[config.mk]
export PLATFORM = asap7
export DESIGN_NAME = write_back_unit
export DESIGN_NICKNAME = d
export VERILOG_FILES = /design/src/rtl/write_back_unit.sv
export SDC_FILE = /design/constraint.sdc
export NUM_CORES = 1
export LEC_CHECK = 0
export ABC_AREA = 0
export BUFFER_PORTS_ARGS = -buffer_cell BUFx2_ASAP7_75t_R
export CORE_ASPECT_RATIO = 0.75
export CORE_UTILIZATION = 30
export CORNER = WC
export CTS_BUF_LIST = BUFx16f_ASAP7_75t_R
export CTS_CLUSTER_SIZE = 20
export DETAILED_ROUTE_END_ITERATION = 8
export GPL_ROUTABILITY_DRIVEN = 1
export PLACE_DENSITY = 0.56
export SETUP_SLACK_MARGIN = 2.0
export SLEW_MARGIN = 20
export SYNTH_ARGS = -nofsm -noshare
export SYNTH_HDL_FRONTEND = slang
export SYNTH_SLANG_ARGS = --single-unit
[constraint.sdc]
# times in ps, capacitances in fF
create_clock -name clk -period 460 [get_ports clk]
set_input_delay 46 -clock clk [delete_from_list [all_inputs] [get_ports clk]]
set_output_delay 46 -clock clk [all_outputs]
set_load 1 [all_outputs]
[src/rtl/write_back_unit.sv]
`default_nettype none
// ============================================================================
// Module   : write_back_unit
// Purpose  : Formats load data, filters non-writing instructions and queues
//            register-file writes in a small FIFO with registered outputs.
// Revision : 1.0
// ============================================================================
module write_back_unit #(
  parameter int DATA_W = 64,
  parameter int REG_AW = 5,
  parameter int DEPTH  = 2,
  parameter int CNT_W  = $clog2(DEPTH + 1)
) (
  input  logic              clk,
  input  logic              rst_n,
  input  logic              in_valid,
  output logic              in_ready,
  input  logic [REG_AW-1:0] in_reg,
  input  logic [DATA_W-1:0] in_result,
  input  logic [DATA_W-1:0] in_load,
  input  logic              in_mem_to_reg,
  input  logic              in_reg_write,
  input  logic [1:0]        in_size,
  input  logic              in_unsigned,
  input  logic [2:0]        in_addr_lo,
  output logic              wr_en,
  output logic [REG_AW-1:0] wr_reg,
  output logic [DATA_W-1:0] wr_data,
  input  logic              wr_ready,
  output logic [CNT_W-1:0]  count,
  output logic [15:0]       drop_cnt
);

  localparam int                 c_ptr_w = (DEPTH > 1) ? $clog2(DEPTH) : 1;
  localparam logic [CNT_W-1:0]   c_depth = CNT_W'(DEPTH);
  localparam logic [c_ptr_w-1:0] c_last  = c_ptr_w'(DEPTH - 1);

  generate
    if (!((DATA_W == 32) || (DATA_W == 64))) begin : g_bad_data_w
      $error("write_back_unit: DATA_W must be 32 or 64");
    end
    if ((DEPTH < 1) || (DEPTH > 8)) begin : g_bad_depth
      $error("write_back_unit: DEPTH must be in 1..8");
    end
  endgenerate

  logic [REG_AW-1:0]  r_mem_reg  [DEPTH];
  logic [DATA_W-1:0]  r_mem_data [DEPTH];
  logic [c_ptr_w-1:0] r_head;
  logic [c_ptr_w-1:0] r_tail;
  logic [CNT_W-1:0]   r_count;
  logic               r_wr_en;
  logic [REG_AW-1:0]  r_wr_reg;
  logic [DATA_W-1:0]  r_wr_data;
  logic [15:0]        r_drop_cnt;

  logic               w_acc;
  logic               w_enq;
  logic               w_drop;
  logic               w_deq;
  logic [c_ptr_w-1:0] w_head_nxt;
  logic [c_ptr_w-1:0] w_tail_nxt;
  logic [CNT_W-1:0]   w_count_nxt;
  logic [CNT_W-1:0]   w_remain;
  logic               w_wr_en_nxt;
  logic [REG_AW-1:0]  w_wr_reg_nxt;
  logic [DATA_W-1:0]  w_wr_data_nxt;

  logic [2:0]         w_off;
  logic [1:0]         w_size;
  logic               w_sx;
  logic [63:0]        w_ld64;
  logic [63:0]        w_sh;
  logic [63:0]        w_fmt64;
  logic [DATA_W-1:0]  w_wb_data;

  function automatic logic [c_ptr_w-1:0] f_inc(input logic [c_ptr_w-1:0] p);
    return (p == c_last) ? '0 : p + 1'b1;
  endfunction

  // Load formatting is done in a 64-bit frame; bytes shifted in from above
  // the register width are zero before extension.
  assign w_off  = (DATA_W == 32) ? {1'b0, in_addr_lo[1:0]} : in_addr_lo;
  assign w_size = ((DATA_W == 32) && (in_size == 2'b11)) ? 2'b10 : in_size;
  assign w_sx   = ~in_unsigned;
  assign w_ld64 = 64'(in_load);
  assign w_sh   = w_ld64 >> {w_off, 3'b000};

  always_comb begin
    w_fmt64 = w_sh;
    case (w_size)
      2'b00:   w_fmt64 = {{56{w_sx & w_sh[7]}},  w_sh[7:0]};
      2'b01:   w_fmt64 = {{48{w_sx & w_sh[15]}}, w_sh[15:0]};
      2'b10:   w_fmt64 = {{32{w_sx & w_sh[31]}}, w_sh[31:0]};
      default: w_fmt64 = w_sh;
    endcase
  end

  assign w_wb_data = in_mem_to_reg ? w_fmt64[DATA_W-1:0] : in_result;

  assign in_ready = (r_count < c_depth);
  assign w_acc    = in_valid & in_ready;
  assign w_enq    = w_acc & in_reg_write & (in_reg != '0);
  assign w_drop   = w_acc & ~w_enq;
  assign w_deq    = r_wr_en & wr_ready;

  assign w_head_nxt  = w_deq ? f_inc(r_head) : r_head;
  assign w_tail_nxt  = w_enq ? f_inc(r_tail) : r_tail;
  assign w_count_nxt = r_count + CNT_W'(w_enq) - CNT_W'(w_deq);
  assign w_remain    = r_count - CNT_W'(w_deq);

  // Output register tracks the head after this edge; when no older entry
  // survives the edge, the incoming instruction becomes the head directly.
  always_comb begin
    w_wr_en_nxt   = 1'b0;
    w_wr_reg_nxt  = r_wr_reg;
    w_wr_data_nxt = r_wr_data;
    if (w_count_nxt != '0) begin
      w_wr_en_nxt = 1'b1;
      if (w_remain == '0) begin
        w_wr_reg_nxt  = in_reg;
        w_wr_data_nxt = w_wb_data;
      end else begin
        w_wr_reg_nxt  = r_mem_reg[w_head_nxt];
        w_wr_data_nxt = r_mem_data[w_head_nxt];
      end
    end
  end

  always_ff @(posedge clk) begin
    if (w_enq) begin
      r_mem_reg[r_tail]  <= in_reg;
      r_mem_data[r_tail] <= w_wb_data;
    end
  end

  always_ff @(posedge clk or negedge rst_n) begin
    if (!rst_n) begin
      r_head     <= '0;
      r_tail     <= '0;
      r_count    <= '0;
      r_wr_en    <= 1'b0;
      r_wr_reg   <= '0;
      r_wr_data  <= '0;
      r_drop_cnt <= '0;
    end else begin
      r_head    <= w_head_nxt;
      r_tail    <= w_tail_nxt;
      r_count   <= w_count_nxt;
      r_wr_en   <= w_wr_en_nxt;
      r_wr_reg  <= w_wr_reg_nxt;
      r_wr_data <= w_wr_data_nxt;
      if (w_drop && (r_drop_cnt != 16'hFFFF)) begin
        r_drop_cnt <= r_drop_cnt + 16'd1;
      end
    end
  end

  assign wr_en    = r_wr_en;
  assign wr_reg   = r_wr_reg;
  assign wr_data  = r_wr_data;
  assign count    = r_count;
  assign drop_cnt = r_drop_cnt;

endmodule
`default_nettype wire
## Word level (Yosys, flattened, before mapping)

Memories as Yosys holds them, arrays and structs flattened.
Index checks and enable logic that the tools add are counted.

| storage, ports and cells | value |
|---|---|
| bits in registers | 90 |
| input port bits | 145 |
| memory bits (writable) | 138 |
| output and inout port bits | 89 |
| word-level logic and storage cells | 45 |
| memories | 2 |

Memory list:

| name | depth | width | rd ports | clocked after memory_dff | write ports | RTL line | source |
|---|---|---|---|---|---|---|---|
| r_mem_data | 2 | 64 | 1 | 0 | 1 | 48 | `logic [DATA_W-1:0] r_mem_data [DEPTH];` |
| r_mem_reg | 2 | 5 | 1 | 0 | 1 | 47 | `logic [REG_AW-1:0] r_mem_reg [DEPTH];` |

| operators by class | value |
|---|---|
| bitwise logic cells | 10 |
| $lt $le $gt $ge | 1 |
| multiplexer cells | 10 |
| equal/unequal tests | 3 |
| shifts and indexed selects | 1 |
| $add $sub $neg | 6 |
| reductions and logical operators | 5 |

Operators with widths:

| kind | count |
|---|---|
| $pmux 64 s3 | 1 |
| $mux 64 | 2 |
| $shr 64x6->64 | 1 |
| $add 16x1->16 const B | 1 |
| $ne 16x16->1 const B | 1 |
| $and 1x1->1 | 8 |
| $mux 1 | 6 |
| $mux 5 | 1 |
| $reduce_bool 5->1 | 1 |
| $logic_not 2->1 | 2 |
| $sub 2x1->2 | 2 |
| $add 1x1->1 const B | 2 |
| $add 2x1->2 | 1 |
| $eq 2x1->1 const B | 1 |
| $eq 2x2->1 const B | 1 |
| $lt 2x2->1 const B | 1 |
| $not 1->1 | 2 |
| $reduce_bool 2->1 | 1 |
| $logic_and 1x1->1 | 1 |

## Longest topological paths before layout

| depth | value |
|---|---|
| depth in word-level cells | 8 |
| gate-level depth with buffers | 9 |
| gate-level depth less buffers | 7 |

## Worst setup path after synthesis

No wires, ideal clock.

| timing | value |
|---|---|
| path kind | in2reg |
| start | input port in_reg[4] |
| end | register r_wr_reg[0] (netlist: wr_reg[0]) |
| stages | 9 |
| path buffers | 2 |
| setup slack | -47.7 ps |
| arrival | 469.9 ps |
| path through | OR5x1 OA211x2 OR3x1 BUFx6f AOI21x1 INVx2 BUFx2 OA211x2 AOI21x1 |

| on the way | value |
|---|---|
| cells in the longest elaborated chain, start to end | 5 |

RTL lines:

| what | RTL line | source |
|---|---|---|
| start, declared | 18 | `input logic [REG_AW-1:0] in_reg,` |
| $reduce_bool 5->1 | 103 | `assign w_enq = w_acc & in_reg_write & (in_reg != '0);` |
| $and 1x1->1 | 103 |  |
| $add 2x1->2 | 109 | `assign w_count_nxt = r_count + CNT_W'(w_enq) - CNT_W'(w_deq);` |
| $sub 2x1->2 | 109 |  |
| $reduce_bool 2->1 | 118 | `if (w_count_nxt != '0) begin` |
| end signal, assigned | 151 | `r_wr_reg <= w_wr_reg_nxt;` |
| end, declared | 53 | `logic [REG_AW-1:0] r_wr_reg;` |

Every way passes these cells.
A chain may end at the register's enable or synchronous reset.

## Final worst setup path

| timing | value |
|---|---|
| start | register r_wr_en (netlist: wr_en) |
| end | register r_wr_data[46] (netlist: wr_data[46]) |

| on the way | value |
|---|---|
| cells in the longest elaborated chain, start to end | 4 |

RTL lines:

| what | RTL line | source |
|---|---|---|
| start, declared | 52 | `logic r_wr_en;` |
| start signal, assigned | 150 | `r_wr_en <= w_wr_en_nxt;` |
| $and 1x1->1 (*) | 105 | `assign w_deq = r_wr_en & wr_ready;` |
| $sub 2x1->2 / $mux 1 (equally long branches) | 110, 107 |  |
| $logic_not 2->1 / $mem_v2 2x64 (equally long branches) | - |  |
| $mux 64 | 120 | `if (w_remain == '0) begin` |
| end signal, assigned | 152 | `r_wr_data <= w_wr_data_nxt;` |
| end, declared | 54 | `logic [DATA_W-1:0] r_wr_data;` |

Every way passes the cells marked *; elsewhere a longest branch is shown, timed or not.

==> results.yml <==
floorplan:
  core_um2: 722
  die_w_um: 33.2
  ios: 234
  initial_core_util: 0.303
  die-height_um: 25.4
  die_area_um2: 842
  rows: 86
finish:
  stdcell_area_um2: 261
  final_nets: 2173
  drive_gt1_frac: 0.397
  multiInputGateArea_um2: 128
  largest_reg_flops: 128
  regMostFlops: "r_mem_data"
  synthToLayoutAreaGrowth_pct: 19.5
  regArea_um2: 74.4
  num_antenna_cells: 0
  final.fill_count: 3427
sta:
  fin_ws_ps: -6.77
  relSlewSlack: 0.326
  holdWs_ps: 5.70
  fin_crit_sh: 1.01
  maxSlewViolCount: 0
  fin_skew_ps: 6.79
  setup_viol_count_final: 22
  hold_viol: 0
  worstMarginPinSlew_ps: 216
  period_needed_ps: 467
  rsz0062_at_grt: "true"
  setup_tns_ps: -67.4
  max_freq_mhz: 2140
power_and_ir_drop:
  leakage_nw: 2750
  power_density_nw_per_um2: 10800
  irDropWorstVdd_uv: 3710
critical_path:
  cp_data_arrival_time_ps: 553
  crit_path_start_kind: "flip-flop"
  required_ps: 547
  path_class: "reg2reg"
  worst-path-max-fanout: 8
  setup.worst_path.end_class: "flip-flop"
placed_design:
  place_hpwl_um: 5060
  globalplace.congestion: 0.588
  numPortBuffers: 233
  placed_area_um2: 251
grt:
  grt_remaining_overflow: 0
  use_m3: 0.178
  track_usage: 0.0924
  grt_pass1_wl_um: 9650
  grt_max_degree: 45
  grt_use_m4: 0.0295
  busiest_layer: "M2"
  m2_usage: 0.226
  grt_pass1_vias: 15700
synthesis:
  synthArstFlopShare: 0.395
  yosys_most_used_dff: "DFFHQNx1"
  synth-compound-area-share: 0.351
  ys_seq_elements: 228
  synth_cells: 1644
  synth_comb_area_leader: "compound AO/OA/AOI/OAI gates"
  synth_xor_area_frac: 0.0103
  yosysTopAreaCell: "DFFHQNx1"
  yosysWarnings: 1
  synth-simple-area-share: 0.222
  synthAdderAreaFrac: 0
  ys_seq_area_frac: 0.340
  synthTopCellsByArea: "DFFHQNx1 18%, DFFASRHQNx1 16%, AO21x1 8.5%"
  synth_cell_type_count: 36
  yosys-top-cells-count: "213 x AO21x1, 147 x BUFx2, 138 x DFFHQNx1"
  synth_top_area_share: 0.184
  yosysMostFrequentCell: "AO21x1"
  synth_area_per_cell_um2: 0.133
  netlist_area_um2: 219
cts:
  htree_num_levels: 1
  cts_tree: "built"
  cts-root-buf: "BUFx16f"
  clock_latency_ps: 94
  clk_path_buf_depth: 3
  cts_buffers: 15
  clkTransAtPathRegs_ps: 23
  cts_num_sinks: 228
route:
  route.detailed.drc: 0
  postRouteAntennaNets: 0
  wl_um: 6690
  wl_per_cell_um: 2.97
  first_pass_iters: 4
  drt_iter0_markers: 424
  vias: 17700
  viasPerCell: 7.88
hold_path:
  min_path_type: "in2async"
status:
  status: "finished, violations left"
  violations: "setup timing"
run:
  maxCapViolCount: 0
[power breakdown]
group          internal, W  leakage (nW)  total (W)  switching, W
Clock             0.000180           111   0.000346      0.000166
Combinational     0.000784          1990    0.00147      0.000682
Sequential        0.000864           647    0.00101      0.000142
Total              0.00183          2750    0.00282      0.000990
[layer usage]
layer,wire [µm],vias up
M6,16,0
M5,189,6
M2,2770,9882
M3,3040,1183
M4,682,197
M7,0,-
M1,-,6480
[path summary, 6_finish.rpt]
path	start	endpoint	slack, ps	cells after the start
max	wr_en	wr_data[46]	-7	9
min	rst_n	drop_cnt[4]	6	2
max reg2reg	wr_en	wr_data[46]	-7	9
min reg2reg	wr_reg[4]	wr_reg[4]	84	1
max in group asynchronous	rst_n	wr_data[34]	295	3
min in group clk	in_result[43]	r_mem_data[0][43]	20	3
[kinds of logic (layout without fill, tap and decap cells)]
group | after synthesis | count (layout)
AOI/OAI and AO/OA | 582 | 582
xor gates and xnor gates | 14 | 14
buffers and inverters | 275 | 578
DFF | 228 | 228
other | 1 | 90
and+or+nand+nor | 544 | 544
[layout make-up]
class,count,share of cell area
Inverter,125,0.0219
Timing Repair Buffer,426,0.144
Multi-Input combinational cell,1140,0.490
Clock inverter,10,0.00195
Tap cell,216,0.0241
Clock buffer,15,0.0184
Tie cell,90,0.0151
Timing Repair inverter,2,0.000614
Sequential cell,228,0.285
[what timing repair did]
item | 4_1_cts | 5_1_grt
gates resized for setup | 33 | 15
endpoints found under the setup margin | 79 | 94
endpoints found under the hold margin | 40 | 0
cloned | 6 | 2
hold buffers | 9 | 0
pin swaps | 11 | 9
setup buffers | 8 | 6
[through the flow]
| step | util | worst slack, ps | cells | power [W] |
|---|---|---|---|---|
| floorplan | - | -34.3 | 1733 | 0.00208 |
| global placement | 0.348 | -52.0 | 2196 | 0.00240 |
| detailed placement | 0.348 | -50.0 | 2196 | 0.00241 |
| CTS | 0.360 | -5.88 | 2244 | 0.00281 |
| global route | 0.362 | -21.1 | 2252 | 0.00293 |
| finish | 0.362 | -6.77 | 2252 | 0.00282 |
[cells in the final DEF, fill, tap and decap left out, types with 3 or more instances in the layout]
master / n
AND2x2: 100
AND3x1: 73
AND4x1: 47
AO211x2: 24
AO21x1: 213
AO221x1: 46
AO22x1: 32
AO31x2: 36
AO32x1: 5
AOI211x1: 19
AOI21x1: 41
AOI221x1: 7
AOI22x1: 4
BUFx12f: 11
BUFx16f: 15
BUFx2: 325
BUFx3: 33
BUFx4: 3
BUFx5: 5
BUFx6f: 46
DFFASRHQNx1: 90
DFFHQNx1: 138
INVx1: 125
INVx2: 6
INVx3: 3
NAND2x1: 116
NOR2x1: 112
OA211x2: 28
OA21x2: 45
OA22x2: 11
OA31x2: 46
OAI21x1: 21
OR2x2: 46
OR3x1: 30
OR4x1: 12
OR5x1: 4
TIEHIx1: 90
XNOR2x2: 14
[worst max-delay path: stages, from the launching register on]
cell,delay [ps]
DFFASRHQNx1,104
BUFx3,41
OA211x2,48
OR3x1,49
AOI21x1,24
BUFx6f,43
INVx8,25
BUFx12f,35
OA211x2,53
AO21x1,32
Note: power is estimated with default switching activity, not from simulation.
